<file path="src/rtl/stopwatch_pkg.sv">
// Shared state encoding and default timing constants for the stopwatch control path.
package stopwatch_pkg;

    typedef enum logic [1:0] {
        ST_IDLE    = 2'd0,
        ST_RUN     = 2'd1,
        ST_PAUSE   = 2'd2,
        ST_EXPIRED = 2'd3
    } state_t;

    localparam int DEF_TICK_DIV        = 10000000;
    localparam int DEF_FAST_MULT       = 5;
    localparam int DEF_FLASH_DIV       = 25000000;
    localparam int DEF_DEBOUNCE_CYCLES = 1000000;

endpackage

</file>
<file path="src/rtl/stopwatch_sequencer_if.sv">
// Control bundle between the sequencer and the BCD counter / display driver.
interface stopwatch_sequencer_if;

    logic cnt_en;
    logic cnt_up;
    logic cnt_clr;
    logic cnt_zero;
    logic lap_hold;
    logic blank;

    modport master (
        output cnt_en, cnt_up, cnt_clr, lap_hold, blank,
        input  cnt_zero
    );

    modport slave (
        input  cnt_en, cnt_up, cnt_clr, lap_hold, blank,
        output cnt_zero
    );

endinterface

</file>
<file path="src/rtl/stopwatch_sequencer_btn_conditioner.sv">
// Push-button conditioner: 2-flop synchronizer, optional debounce, rising-edge pulse.
// Debounce is compiled in only when STOPWATCH_DEBOUNCE_EN is defined.
module btn_conditioner
`ifdef STOPWATCH_DEBOUNCE_EN
#(
    parameter int DEBOUNCE_CYCLES = stopwatch_pkg::DEF_DEBOUNCE_CYCLES
)
`endif
(
    input  logic clk,
    input  logic reset,
    input  logic btn,
    output logic pulse
);

    logic sync0;
    logic sync1;
    logic level;
    logic level_d;

    always_ff @(posedge clk) begin
        if (reset) begin
            sync0 <= 1'b0;
            sync1 <= 1'b0;
        end else begin
            sync0 <= btn;
            sync1 <= sync0;
        end
    end

`ifdef STOPWATCH_DEBOUNCE_EN
    localparam int DW = $clog2(DEBOUNCE_CYCLES + 1);
    logic [DW-1:0] stable_cnt;

    // The level only follows the synchronizer after it has disagreed for a full window.
    always_ff @(posedge clk) begin
        if (reset) begin
            level      <= 1'b0;
            stable_cnt <= '0;
        end else if (sync1 == level) begin
            stable_cnt <= '0;
        end else if (stable_cnt == DW'(DEBOUNCE_CYCLES - 1)) begin
            level      <= sync1;
            stable_cnt <= '0;
        end else begin
            stable_cnt <= stable_cnt + 1'b1;
        end
    end
`else
    assign level = sync1;
`endif

    always_ff @(posedge clk) begin
        if (reset) begin
            level_d <= 1'b0;
        end else begin
            level_d <= level;
        end
    end

    assign pulse = level & ~level_d;

endmodule

</file>
<file path="src/rtl/stopwatch_sequencer.sv">
// Control FSM for the 4-digit BCD stopwatch/timer: button commands to count/clear/lap/blank.
// Define STOPWATCH_DEBOUNCE_EN to add per-button debouncing in front of edge detection.
module stopwatch_sequencer
    import stopwatch_pkg::*;
#(
    parameter int TICK_DIV  = DEF_TICK_DIV,
    parameter int FAST_MULT = DEF_FAST_MULT,
    parameter int FLASH_DIV = DEF_FLASH_DIV
`ifdef STOPWATCH_DEBOUNCE_EN
    ,
    parameter int DEBOUNCE_CYCLES = DEF_DEBOUNCE_CYCLES
`endif
) (
    input  logic                  clk,
    input  logic                  reset,
    input  logic                  btn_start,
    input  logic                  btn_stop,
    input  logic                  btn_lap,
    input  logic                  btn_clear,
    input  logic                  sw_up,
    input  logic                  sw_set,
    stopwatch_sequencer_if.master ctrl,
    output logic [1:0]            state
);

    localparam int PW = $clog2(TICK_DIV + FAST_MULT + 1);
    localparam int FW = $clog2(FLASH_DIV + 1);

    logic [3:0] raw_btn;
    logic [3:0] cmd;
    logic       start_p;
    logic       stop_p;
    logic       lap_p;
    logic       clear_p;

    assign raw_btn = {btn_clear, btn_lap, btn_stop, btn_start};
    assign start_p = cmd[0];
    assign stop_p  = cmd[1];
    assign lap_p   = cmd[2];
    assign clear_p = cmd[3];

`ifdef STOPWATCH_DEBOUNCE_EN
    btn_conditioner #(.DEBOUNCE_CYCLES(DEBOUNCE_CYCLES)) u_btn [3:0] (
        .clk(clk), .reset(reset), .btn(raw_btn), .pulse(cmd)
    );
`else
    btn_conditioner u_btn [3:0] (
        .clk(clk), .reset(reset), .btn(raw_btn), .pulse(cmd)
    );
`endif

    state_t        state_r;
    logic          cnt_en_r;
    logic          cnt_clr_r;
    logic          lap_hold_r;
    logic          blank_r;
    logic          cnt_up_r;
    logic          set_mode;
    logic [PW-1:0] prescaler;
    logic [PW-1:0] pre_sum;
    logic          terminal;
    logic [FW-1:0] flash_cnt;

    // Terminal is the last prescaler step of a period: with unit steps that is
    // prescaler == TICK_DIV-1, and in set mode the step that would pass it.
    always_comb begin
        pre_sum  = prescaler + (set_mode ? PW'(FAST_MULT) : PW'(1));
        terminal = (pre_sum >= PW'(TICK_DIV));
    end

    always_ff @(posedge clk) begin
        if (reset) begin
            state_r    <= ST_IDLE;
            cnt_en_r   <= 1'b0;
            cnt_clr_r  <= 1'b0;
            lap_hold_r <= 1'b0;
            blank_r    <= 1'b0;
            cnt_up_r   <= 1'b1;
            set_mode   <= 1'b0;
            prescaler  <= '0;
            flash_cnt  <= '0;
        end else begin
            cnt_en_r  <= 1'b0;
            cnt_clr_r <= 1'b0;
            if (state_r != ST_RUN) begin
                cnt_up_r <= sw_up;
                set_mode <= sw_set;
            end
            case (state_r)
                ST_IDLE: begin
                    lap_hold_r <= 1'b0;
                    blank_r    <= 1'b0;
                    if (clear_p) begin
                        cnt_clr_r <= 1'b1;
                    end else if (start_p) begin
                        state_r   <= ST_RUN;
                        prescaler <= '0;
                    end
                end
                ST_RUN: begin
                    // A stop wins over a coincident terminal step, so no count is issued.
                    if (stop_p) begin
                        state_r <= ST_PAUSE;
                    end else begin
                        if (lap_p) begin
                            lap_hold_r <= ~lap_hold_r;
                        end
                        if (terminal) begin
                            prescaler <= '0;
                            if (!cnt_up_r && ctrl.cnt_zero && !set_mode) begin
                                state_r   <= ST_EXPIRED;
                                blank_r   <= 1'b1;
                                flash_cnt <= '0;
                            end else begin
                                cnt_en_r <= 1'b1;
                            end
                        end else begin
                            prescaler <= pre_sum;
                        end
                    end
                end
                ST_PAUSE: begin
                    if (clear_p) begin
                        cnt_clr_r  <= 1'b1;
                        lap_hold_r <= 1'b0;
                        state_r    <= ST_IDLE;
                    end else if (start_p) begin
                        state_r   <= ST_RUN;
                        prescaler <= '0;
                    end else if (lap_p) begin
                        lap_hold_r <= ~lap_hold_r;
                    end
                end
                ST_EXPIRED: begin
                    if (clear_p || stop_p) begin
                        cnt_clr_r  <= clear_p;
                        blank_r    <= 1'b0;
                        lap_hold_r <= 1'b0;
                        state_r    <= ST_IDLE;
                    end else if (flash_cnt == FW'(FLASH_DIV - 1)) begin
                        flash_cnt <= '0;
                        blank_r   <= ~blank_r;
                    end else begin
                        flash_cnt <= flash_cnt + 1'b1;
                    end
                end
                default: begin
                    state_r <= ST_IDLE;
                end
            endcase
        end
    end

    assign ctrl.cnt_en   = cnt_en_r;
    assign ctrl.cnt_up   = cnt_up_r;
    assign ctrl.cnt_clr  = cnt_clr_r;
    assign ctrl.lap_hold = lap_hold_r;
    assign ctrl.blank    = blank_r;
    assign state         = state_r;

endmodule

</file>
<file path="src/flat_wrapper.sv">
// flat-port wrapper written by rule: the top's interface ports become plain ports
module stopwatch_sequencer_flat import stopwatch_pkg::*;
#(
    parameter int TICK_DIV  = DEF_TICK_DIV,
    parameter int FAST_MULT = DEF_FAST_MULT,
    parameter int FLASH_DIV = DEF_FLASH_DIV

)
  (clk, reset, btn_start, btn_stop, btn_lap, btn_clear, sw_up, sw_set, state, ctrl_cnt_en, ctrl_cnt_up, ctrl_cnt_clr, ctrl_lap_hold, ctrl_blank, ctrl_cnt_zero);
  stopwatch_sequencer_if ctrl_i ();
  input  logic clk;
  input  logic reset;
  input  logic btn_start;
  input  logic btn_stop;
  input  logic btn_lap;
  input  logic btn_clear;
  input  logic sw_up;
  input  logic sw_set;
  output logic [1:0] state;
  output wire logic [$bits(ctrl_i.cnt_en)-1:0] ctrl_cnt_en;
  output wire logic [$bits(ctrl_i.cnt_up)-1:0] ctrl_cnt_up;
  output wire logic [$bits(ctrl_i.cnt_clr)-1:0] ctrl_cnt_clr;
  output wire logic [$bits(ctrl_i.lap_hold)-1:0] ctrl_lap_hold;
  output wire logic [$bits(ctrl_i.blank)-1:0] ctrl_blank;
  input wire logic [$bits(ctrl_i.cnt_zero)-1:0] ctrl_cnt_zero;
  assign ctrl_cnt_en = ctrl_i.cnt_en;
  assign ctrl_cnt_up = ctrl_i.cnt_up;
  assign ctrl_cnt_clr = ctrl_i.cnt_clr;
  assign ctrl_lap_hold = ctrl_i.lap_hold;
  assign ctrl_blank = ctrl_i.blank;
  assign ctrl_i.cnt_zero = ctrl_cnt_zero;
  stopwatch_sequencer #(.TICK_DIV(TICK_DIV), .FAST_MULT(FAST_MULT), .FLASH_DIV(FLASH_DIV)) u_core (.clk(clk), .reset(reset), .btn_start(btn_start), .btn_stop(btn_stop), .btn_lap(btn_lap), .btn_clear(btn_clear), .sw_up(sw_up), .sw_set(sw_set), .ctrl(ctrl_i), .state(state));
endmodule
</file>
<file path="config.mk">
export PLATFORM = asap7
export DESIGN_NAME = stopwatch_sequencer_flat
export DESIGN_NICKNAME = d
export VERILOG_FILES = /design/src/rtl/stopwatch_pkg.sv /design/src/rtl/stopwatch_sequencer_if.sv /design/src/rtl/stopwatch_sequencer_btn_conditioner.sv /design/src/rtl/stopwatch_sequencer.sv /design/src/flat_wrapper.sv
export SDC_FILE = /design/constraint.sdc
export NUM_CORES = 1
export LEC_CHECK = 0
export BUFFER_PORTS_ARGS = -buffer_cell BUFx2_ASAP7_75t_R
export CAP_MARGIN = 10
export CORE_MARGIN = 1
export CORE_UTILIZATION = 60
export CORNER = BC
export CTS_CLUSTER_SIZE = 28
export DETAILED_ROUTE_END_ITERATION = 16
export GPL_TIMING_DRIVEN = 1
export PLACE_DENSITY = 0.79
export SLEW_MARGIN = 20
export SYNTH_ARGS = -nofsm -noshare
export SYNTH_HDL_FRONTEND = slang
export SYNTH_SLANG_ARGS = --single-unit
</file>
<file path="constraint.sdc">
# times in ps, capacitances in fF
create_clock -name clk -period 920 [get_ports clk]
set_clock_uncertainty 20 [all_clocks]
set_input_delay 184 -clock clk [delete_from_list [all_inputs] [get_ports clk]]
set_output_delay 184 -clock clk [all_outputs]
set_load 1 [all_outputs]
</file>
==> results.py, run 1 <==
metrics = {
    "clocking": {
        "hold_buffers": 0,
        "clk_latency_ps": 48,
        "cts_resized": 0,
        "postCtsSetupBuffers": 0,
        "htree_levels": 3,
        "cts_buffers": 9,
        "cts_tree": "built",
        "cts-root-buf": "BUFx2",
        "clk_path_buf_depth": 2,
        "clock-sinks": 69,
        "path_clk_slew_ps": 29,
    },
    "worst_hold_path": {
        "holdPathStages": 1,
        "hold_path.class": "flip-flop to flip-flop",
    },
    "cells_and_area": {
        "multi_input_area_sq_um": 32.22,
        "stdcell_area_sq_um": 59.18,
        "area_delta_synth_final_pct": 4.775,
        "nFillCells": 462,
        "drive_above_1_share": 0.2687,
        "fin_cells": 524,
        "regArea_sq_um": 20.12,
        "antenna_cells": 0,
        "final_nets": 459,
    },
    "logic_synthesis": {
        "synth_common_cells": "DFFHQNx1, INVx1, OR3x1",
        "syn_inst": 447,
        "yosysSeqAreaShare": 0.3562,
        "synth_ff_type": "DFFHQNx1",
        "ys_ff_latch": 69,
        "async_flop_share": 0,
        "yosys-top-cells-area": "DFFHQNx1, OR3x1, NOR2x1",
        "synthDistinctLibCells": 35,
        "synth.top_cell.area_share": 0.3562,
        "synth_nets": 457,
        "yosys.area.top_type": "DFFHQNx1",
        "synth_area_sq_um": 56.48,
        "syn_avg_cell_area_sq_um": 0.1264,
        "synth_most_common_cell": "DFFHQNx1",
        "yosysWarningCount": 1,
    },
    "grt": {
        "grt_overflow": 0,
        "grt_usage": 0.08860,
        "grt_pass1_wl_microns": 1613,
        "grt_max_degree": 36,
        "grt_pass1_vias": 3648,
    },
    "floorplanning": {
        "die_area_sq_um": 136.9,
        "die_w_microns": 11.70,
        "io_pins": 16,
        "num_rows": 35,
        "die_h_microns": 11.70,
        "initial_core_util": 0.6184,
        "core_sq_um": 91.34,
    },
    "routing": {
        "dr_wl_m4_microns": 70,
        "wl_m2_microns": 383,
        "drtAntennaViolNets": 0,
        "drc_errors": 0,
        "dr_wl_m3_microns": 489,
        "dr.pass1.iters": 4,
        "wire_per_inst_microns": 1.844,
        "wirelength_microns": 966,
        "viasPerCell": 7.485,
        "dr_total_vias": 3922,
        "top_layer": "M5",
        "drt_iter0_drc": 121,
    },
    "sta": {
        "setup_viol": 0,
        "hold_viol": 0,
        "finalMaxSlewViolations": 0,
        "max_slew_margin": 0.4626,
        "period_needed_ps": 417.2,
        "rsz0062_at_grt": "no",
        "tns_ps": 0,
        "holdWs_ps": 11.22,
        "finalCritPeriodShare": 0.4534,
        "worst_slack_ps": 502.8,
        "tightest_slew_ps": 172.0,
        "fmax_mhz": 2397,
    },
    "job": {
        "max_cap_viol_count": 0,
    },
    "setup_path": {
        "rr_worst_depth": 10,
        "startpoint_type": "flip-flop",
        "critPathCaptureType": "flip-flop",
        "worstPathRequired_ps": 939,
        "cp_data_arrival_time_ps": 436,
        "crit_type": "flip-flop to flip-flop",
        "worst-path-max-fanout": 13,
    },
    "run_status": {
        "status": "completed",
    },
    "pwr": {
        "p_leak_nw": 36.03,
        "vdd_drop_max_mv": 1.251,
        "p_per_area_mw_per_mm2": 3561,
    },
    "placement": {
        "post-place-ws_ps": 475.7,
        "place_congestion": 0.5403,
        "dp_hpwl_microns": 678.2,
        "port_buffers": 15,
        "post_dp_cell_area_sq_um": 57.53,
        "place_inst": 508,
    },
}
## metrics by stage
stage	util	power (mW)
after floorplan	-	0.1334
after global placement	0.6298	0.1347
after detailed placement	0.6298	0.1349
after CTS	0.6479	0.2112
after global routing	0.6479	0.2155
final	0.6479	0.2107
## critical path, stage by stage, from the launching register on
cell	delay (ps)
DFFHQNx1	57
NOR2x1	16
FAx1	30
OR4x1	49
NOR3x1	34
AND3x1	31
OA222x2	29
AO221x1	44
AND2x4	31
OA21x2	34
AND3x4	25
## final timing paths
kind	startpoint	endpoint	slack [ps]
max	u_core.prescaler[0]	u_core.flash_cnt[20]	503
min	u_core.u_btn[2].sync0	u_core.u_btn[2].level	11
max reg2reg	u_core.prescaler[0]	u_core.flash_cnt[20]	503
min reg2reg	u_core.u_btn[2].sync0	u_core.u_btn[2].level	11
## flip-flops by register name (all words and copies together), names as in the netlist
register,cells
u_core.ctrl.blank,1
u_core.flash_cnt,25
u_core.state,2
u_core.u_btn.sync0,4
u_core.prescaler,24
u_core.ctrl.cnt_en,1
u_core.ctrl.cnt_up,1
u_core.ctrl.cnt_clr,1
u_core.u_btn.level,4
u_core.u_btn.level_d,4
u_core.set_mode,1
u_core.ctrl.lap_hold,1
## kinds of logic (layout without fill, tap and decap cells)
logic type / count (synthesis) / in the layout / share of synthesized area
simple gates: 189 / 189 / 0.3185
compound gates: 109 / 109 / 0.2256
buf+inv: 71 / 78 / 0.07331
flops: 69 / 69 / 0.3562
xor+xnor: 8 / 8 / 0.02272
fa+ha+maj: 1 / 1 / 0.003614
## final cells by class
cell class                      count  area share
Clock buffer                       12     0.02242
Clock inverter                      4    0.005420
Inverter                           47     0.03474
Multi-Input combinational cell    307      0.5445
Sequential cell                    69      0.3400
Tap cell                           70     0.03449
Timing Repair Buffer               15     0.01848
## cells in the final DEF, fill, tap and decap left out, drive strengths merged
cell type,Yosys,layout
AND2,24,24
AND3,25,25
AND4,12,12
AND5,1,1
AO21,21,21
AO211,1,1
AO221,6,6
AO32,11,11
AOI21,14,14
AOI211,1,1
AOI221,3,3
BUF,24,27
DFFHQN,69,69
FA,1,1
INV,47,51
NAND2,19,19
NOR2,30,30
NOR3,6,6
OA21,23,23
OA211,8,8
OA222,1,1
OA31,3,3
OAI21,17,17
OR2,19,19
OR3,32,32
OR4,15,15
OR5,6,6
XNOR2,5,5
XOR2,3,3
## report_power, final
| part | internal [mW] | switching, mW |
|---|---|---|
| combinational | 0.00583 | 0.00906 |
| clock | 0.0354 | 0.0449 |
| sequential | 0.114 | 0.00155 |
## per-layer routing
metal  track usage  vias up
M1               -     1578
M2          0.2006     2118
M3          0.1847      200
M4         0.02440       26
M5         0.02039        0
M6               0        0
M7               0        -
Power figures use the tool's default switching activity.
==> run 2, diff against run 1 <==
--- a/config.mk
+++ b/config.mk
@@ -5,15 +5,16 @@
 export SDC_FILE = /design/constraint.sdc
 export NUM_CORES = 1
 export LEC_CHECK = 0
+export ABC_AREA = 1
 export BUFFER_PORTS_ARGS = -buffer_cell BUFx2_ASAP7_75t_R
 export CAP_MARGIN = 10
 export CORE_MARGIN = 1
-export CORE_UTILIZATION = 60
+export CORE_UTILIZATION = 57
 export CORNER = BC
 export CTS_CLUSTER_SIZE = 28
 export DETAILED_ROUTE_END_ITERATION = 16
 export GPL_TIMING_DRIVEN = 1
-export PLACE_DENSITY = 0.79
+export PLACE_DENSITY = 0.78
 export SLEW_MARGIN = 20
 export SYNTH_ARGS = -nofsm -noshare
 export SYNTH_HDL_FRONTEND = slang
==> constraint.sdc (replaced) <==
# times in ps, capacitances in fF
create_clock -name clk -period 350 [get_ports clk]
set_clock_uncertainty 20 [all_clocks]
set_input_delay 70 -clock clk [delete_from_list [all_inputs] [get_ports clk]]
set_output_delay 70 -clock clk [all_outputs]
set_load 1 [all_outputs]
==> run 2 against run 1 <==
Net effect: the flow now finishes with violations (setup timing); cell area grew 29%; synthesized area is 20% higher; synthesized cell count up 30%; die area up 22%; fmax rose by 17%; global-route usage is essentially flat; sequential share of layout area fell by 7.6 points; register-to-register slack worse by 510 ps; critical path type unchanged; largest cell class unchanged.
==> results.py, run 2 <==
metrics = {
    "floorplanning": {
        "initial_core_util": 0.5796,
        "die_h_microns": 12.92,
        "die_area_sq_um": 166.8,
        "die_w_microns": 12.92,
        "num_rows": 40,
        "io_pins": 16,
        "core_sq_um": 117.2,
    },
    "grt": {
        "grt_pass1_vias": 4327,
        "grt_max_degree": 39,
        "grt_usage": 0.08834,
        "grt_pass1_wl_microns": 1938,
        "grt_overflow": 0,
    },
    "cells_and_area": {
        "nFillCells": 608,
        "antenna_cells": 0,
        "final_nets": 638,
        "area_delta_synth_final_pct": 12.02,
        "top_regs": "u_core.flash_cnt x25, u_core.prescaler x24",
        "largest_reg_flops": 25,
        "stdcell_area_sq_um": 76.11,
        "fin_cells": 713,
        "multi_input_area_sq_um": 42.49,
        "drive_above_1_share": 0.2986,
        "layout_commonest_cell": "NOR2x1",
        "layout_common_cells": "NOR2x1, INVx1, NAND2x1, DFFHQNx1, AND2x2",
        "fin_util": 0.6493,
        "regArea_sq_um": 20.12,
        "regMostFlops": "u_core.flash_cnt",
    },
    "setup_path": {
        "crit_type": "flip-flop to flip-flop",
        "worstPathRequired_ps": 365,
        "r2r-end": "u_core.flash_cnt[13]",
        "r2r_slack_ps": -6,
        "worst-path-max-fanout": 21,
        "reg2reg_from": "u_core.prescaler[1]",
        "critPathCaptureType": "flip-flop",
        "rr_worst_depth": 16,
        "crit_start": "u_core.prescaler[1]",
        "startpoint_type": "flip-flop",
        "cp_data_arrival_time_ps": 372,
        "crit_end": "u_core.flash_cnt[13]",
    },
    "clocking": {
        "path_clk_slew_ps": 17,
        "hold_buffers": 0,
        "cts_buffers": 9,
        "clk_latency_ps": 47,
        "clock-sinks": 69,
        "htree_levels": 3,
        "cts_tree": "built",
        "clk_path_buf_depth": 2,
        "cts-root-buf": "BUFx4",
    },
    "sta": {
        "rsz0062_at_grt": "yes",
        "finalCritPeriodShare": 1.018,
        "period_needed_ps": 356.3,
        "max_slew_margin": 0.4903,
        "tightest_slew_ps": 163.1,
        "worst_slack_ps": -6.288,
        "finalMaxSlewViolations": 0,
        "setup_viol": 27,
        "hold_viol": 0,
        "fmax_mhz": 2807,
    },
    "routing": {
        "viasPerCell": 6.520,
        "drt_iter0_drc": 135,
        "drc_errors": 0,
        "dr.pass1.iters": 4,
        "dr_total_vias": 4649,
        "wire_per_inst_microns": 1.637,
        "wirelength_microns": 1167,
        "drtAntennaViolNets": 0,
    },
    "logic_synthesis": {
        "yosysWarningCount": 1,
        "yosys.area.top_type": "DFFHQNx1",
        "synthDistinctLibCells": 32,
        "synth_most_common_cell": "NOR2x1",
        "synth_common_cells": "NOR2x1, INVx1, NAND2x1",
        "synth_nets": 592,
        "syn_inst": 582,
        "synth_area_sq_um": 67.94,
        "ys_ff_latch": 69,
        "yosysSeqAreaShare": 0.2961,
        "async_flop_share": 0,
        "yosys-top-cells-area": "DFFHQNx1, NOR2x1, NAND2x1",
        "syn_avg_cell_area_sq_um": 0.1167,
        "synth.top_cell.area_share": 0.2961,
        "synth_ff_type": "DFFHQNx1",
    },
    "placement": {
        "dp_hpwl_microns": 841.1,
        "post_dp_cell_area_sq_um": 71.92,
        "place_congestion": 0.5527,
        "place_inst": 684,
        "port_buffers": 15,
    },
    "pwr": {
        "vdd_drop_max_mv": 3.809,
        "p_leak_nw": 51.17,
        "p_per_area_mw_per_mm2": 10520,
    },
    "run_status": {
        "status": "complete, but fails checks",
        "violations": "setup timing",
    },
    "worst_hold_path": {
        "hold_path.class": "input port to flip-flop",
    },
    "job": {
        "max_cap_viol_count": 0,
    },
}
[run 2: routing by layer]
layer,routed length [microns],GRT usage,vias up,share of wire
M5,18,0.02236,0,0.015
M4,83,0.01948,17,0.071
M3,589,0.1789,181,0.50
M2,476,0.2090,2531,0.41
M6,0,0,0,0
M1,-,-,1920,-
M7,0,0,-,0
[run 2: layout make-up]
cell class                 instances  share of cell area
clock buffer                      15             0.02739
clock inverter                     1           0.0009579
inverter                          84             0.04962
multi-input combinational        409              0.5582
sequential                        69              0.2644
tap                               80             0.03065
timing repair buffer              54             0.06762
timing repair inverter             1            0.001149
[run 2: worst min-delay path by stage]
stage / from / to / cells past startpoint
after floorplan: u_core.u_btn[0].sync0 / u_core.u_btn[0].level / 1
after global placement: u_core.u_btn[0].sync0 / u_core.u_btn[0].level / 1
after detailed placement: u_core.u_btn[0].sync0 / u_core.u_btn[0].level / 1
after CTS: btn_lap / u_core.u_btn[2].sync0 / 2
after global routing: btn_clear / u_core.u_btn[3].sync0 / 2
final: btn_stop / u_core.u_btn[1].sync0 / 2
[run 2: cell families after synthesis]
family | after synthesis | share of synthesized area
AND/OR/NAND/NOR | 284 | 0.4109
AO/OA/AOI/OAI | 111 | 0.1747
buffers and inverters | 104 | 0.08455
flip-flops | 69 | 0.2961
XOR/XNOR | 13 | 0.03069
adder cells (fa/ha/maj) | 1 | 0.003004
[run 2: critical path: stages, from the launching register on]
cell	delay, ps
DFFHQNx1	42
NOR2x1	17
FAx1	30
NOR2x2	19
BUFx6f	17
NAND3x2	11
NOR2x1	15
NAND2x1	17
NOR2x2	12
XOR2x2	31
NAND2x2	10
OAI21x1	14
AOI21x1	12
AOI21x1	19
BUFx10	29
NAND2x1	11
AOI21x1	9
[run 2: per-stage QoR]
| stage | setup TNS, ps | power (mW) | hold slack (ps) | setup WS [ps] |
|---|---|---|---|---|
| floorplan | -182.1 | 0.4951 | 12.80 | -6.804 |
| global placement | -18.04 | 0.5220 | 13.10 | -5.679 |
| detailed placement | -231.3 | 0.5241 | 13.14 | -12.63 |
| CTS | -144.3 | 0.7887 | 12.29 | -7.606 |
| global route | -589.9 | 0.8203 | 10.66 | -16.29 |
| finish | -91.80 | 0.8005 | 12.46 | -6.288 |
[run 2: repair_timing]
action / CTS / global route
pin swaps: 5 / 7
endpoints found under the setup margin: 31 / 52
gates resized for setup: 8 / 12
setup buffers: 3 / 8
gates cloned: 1 / 1
[run 2: power by group]
| part | switching (mW) | internal (mW) |
|---|---|---|
| clock network | 0.111 | 0.153 |
| registers | 0.0136 | 0.318 |
| logic | 0.120 | 0.0848 |
| total | 0.245 | 0.555 |
==> run 3, diff against run 2 <==
--- a/config.mk
+++ b/config.mk
@@ -15,6 +15,7 @@
 export DETAILED_ROUTE_END_ITERATION = 16
 export GPL_TIMING_DRIVEN = 1
 export PLACE_DENSITY = 0.78
+export REMOVE_ABC_BUFFERS = 1
 export SLEW_MARGIN = 20
 export SYNTH_ARGS = -nofsm -noshare
 export SYNTH_HDL_FRONTEND = slang
==> run 3 against run 2 <==
Net effect: the flow still finishes with violations (setup timing); die area did not move; setup slack better by 1.0 ps; largest power group unchanged; sequential share of layout area unchanged; total power is 7.4% lower; fmax rose by 0.29%.
==> results.py, run 3 (synthesis gave the netlist of run 2 again) <==
metrics = {
    "run_status": {
        "violations": "setup timing",
        "status": "complete, but fails checks",
    },
    "clocking": {
        "clock-sinks": 69,
        "cts_buffers": 9,
        "cts_tree": "built",
        "clk_latency_ps": 49,
        "htree_levels": 3,
        "clk_path_buf_depth": 2,
        "cts-root-buf": "BUFx4",
        "hold_buffers": 0,
        "path_clk_slew_ps": 19,
    },
    "cells_and_area": {
        "fin_util": 0.6493,
        "antenna_cells": 0,
        "top_regs": "u_core.flash_cnt x25, u_core.prescaler x24",
        "final_nets": 639,
        "drive_above_1_share": 0.3091,
        "area_delta_synth_final_pct": 12.02,
        "stdcell_area_sq_um": 76.11,
        "largest_reg_flops": 25,
        "regMostFlops": "u_core.flash_cnt",
        "layout_commonest_cell": "NOR2x1",
        "nFillCells": 605,
        "layout_common_cells": "NOR2x1, INVx1, DFFHQNx1, NAND2x1, AND2x2",
    },
    "grt": {
        "grt_max_degree": 39,
        "grt_pass1_vias": 4539,
        "grt_pass1_wl_microns": 2060,
        "grt_overflow": 0,
        "grt_usage": 0.09529,
    },
    "setup_path": {
        "rr_worst_depth": 18,
        "cp_common_cell": "NOR2x1",
        "crit_type": "flip-flop to flip-flop",
        "worst-path-max-fanout": 8,
        "cp_data_arrival_time_ps": 371,
        "cpLargestDelayFamily": "simple AND/OR/NAND/NOR gates",
        "cp_slowest_cell": "DFFHQNx1",
        "worstPathRequired_ps": 366,
        "path_depth": 18,
        "cp_cell_sequence": "NOR2x1, FAx1, NOR2x2, NAND2x2, NOR2x2, NAND2x2, NOR2x1, XOR2x2, NOR2x1, NAND2x1, INVx1, NOR2x1, AOI21x1, AOI21x1, BUFx6f, BUFx12f, NAND2x2, AOI21x1",
        "startpoint_type": "flip-flop",
        "critical_path.max_stage_delay_ps": 43,
        "critPathCaptureType": "flip-flop",
        "cp.buffers_inverters": 3,
    },
    "placement": {
        "port_buffers": 15,
        "dp_hpwl_microns": 908.3,
        "place_congestion": 0.5617,
        "post_dp_cell_area_sq_um": 72.68,
    },
    "sta": {
        "fmax_mhz": 2815,
        "worst_slack_ps": -5.273,
        "max_slew_margin": 0.4709,
        "finalMaxSlewViolations": 0,
        "finalCritPeriodShare": 1.015,
        "rsz0062_at_grt": "yes",
        "hold_viol": 0,
        "setup_viol": 16,
        "holdWs_ps": 11.58,
        "tightest_slew_ps": 169.3,
        "period_needed_ps": 355.3,
    },
    "routing": {
        "drt_iter0_drc": 57,
        "drc_errors": 0,
        "wirelength_microns": 1207,
        "dr_total_vias": 4623,
        "wire_per_inst_microns": 1.690,
        "viasPerCell": 6.475,
        "drtAntennaViolNets": 0,
        "dr.pass1.iters": 4,
    },
    "worst_hold_path": {
        "hold_path.class": "input port to flip-flop",
        "holdPathStages": 2,
    },
    "pwr": {
        "finalPower_mw": 0.7416,
        "p_per_area_mw_per_mm2": 9745,
        "vdd_drop_max_mv": 3.418,
        "p_leak_nw": 51.16,
    },
    "floorplanning": {
        "initial_core_util": 0.5796,
        "die_w_microns": 12.92,
        "num_rows": 40,
        "die_area_sq_um": 166.8,
        "die_h_microns": 12.92,
        "io_pins": 16,
        "core_sq_um": 117.2,
    },
    "job": {
        "max_cap_viol_count": 0,
    },
}
-- run 3: repair_timing --
item / CTS / global route
gates resized for setup: 8 / 9
setup buffers: 4 / 2
setup endpoints to repair: 23 / 51
pin swaps: 10 / 9
-- run 3: routing by layer --
layer  global-route usage  routed length (microns)
M2                 0.2169                      485
M4                0.01972                       75
M7                      0                        0
M5                0.02907                       23
M6                      0                        0
M3                 0.1972                      622
-- run 3: worst paths after layout --
path | start | to | slack (ps)
worst max-delay path | u_core.prescaler[1] | u_core.flash_cnt[21] | -5
worst max register to register | u_core.prescaler[1] | u_core.flash_cnt[21] | -5
worst min-delay path | btn_clear | u_core.u_btn[3].sync0 | 12
worst min register to register | u_core.u_btn[2].sync0 | u_core.u_btn[2].level | 13
-- run 3: layout make-up --
cell class	count	area (sq um)	area share
Multi-Input combinational cell	409	42.91	0.5638
Sequential cell	69	20.12	0.2644
Timing Repair Buffer	56	5.380	0.07069
Inverter	84	3.762	0.04943
Tap cell	80	2.333	0.03065
Clock buffer	10	1.035	0.01360
Clock inverter	6	0.5686	0.007471
-- run 3: power by group --
part / leakage [nW] / internal [mW] / switching [mW]
combinational: 38.6 / 0.0852 / 0.121
sequential: 11.3 / 0.317 / 0.0134
clock: 1.21 / 0.0808 / 0.124
-- run 3: worst register-to-register path, stage delays in order (launching register included) --
cell and delay [ps]:
DFFHQNx1 43, NOR2x1 16, FAx1 30, NOR2x2 24, NAND2x2 20, NOR2x2 14
NAND2x2 17, NOR2x1 11, XOR2x2 26, NOR2x1 8, NAND2x1 11, INVx1 8
NOR2x1 9, AOI21x1 10, AOI21x1 18, BUFx6f 22, BUFx12f 18, NAND2x2 9
AOI21x1 9
-- run 3: stage by stage --
| stage | setup TNS [ps] | instances | setup slack, ps |
|---|---|---|---|
| after floorplan | -2525 | 562 | -117.2 |
| after global placement | -6.002 | 692 | -1.187 |
| after detailed placement | -94.05 | 692 | -6.903 |
| after CTS | -69.86 | 712 | -5.552 |
| after global routing | -605.6 | 714 | -18.95 |
| final | -55.01 | 714 | -5.273 |
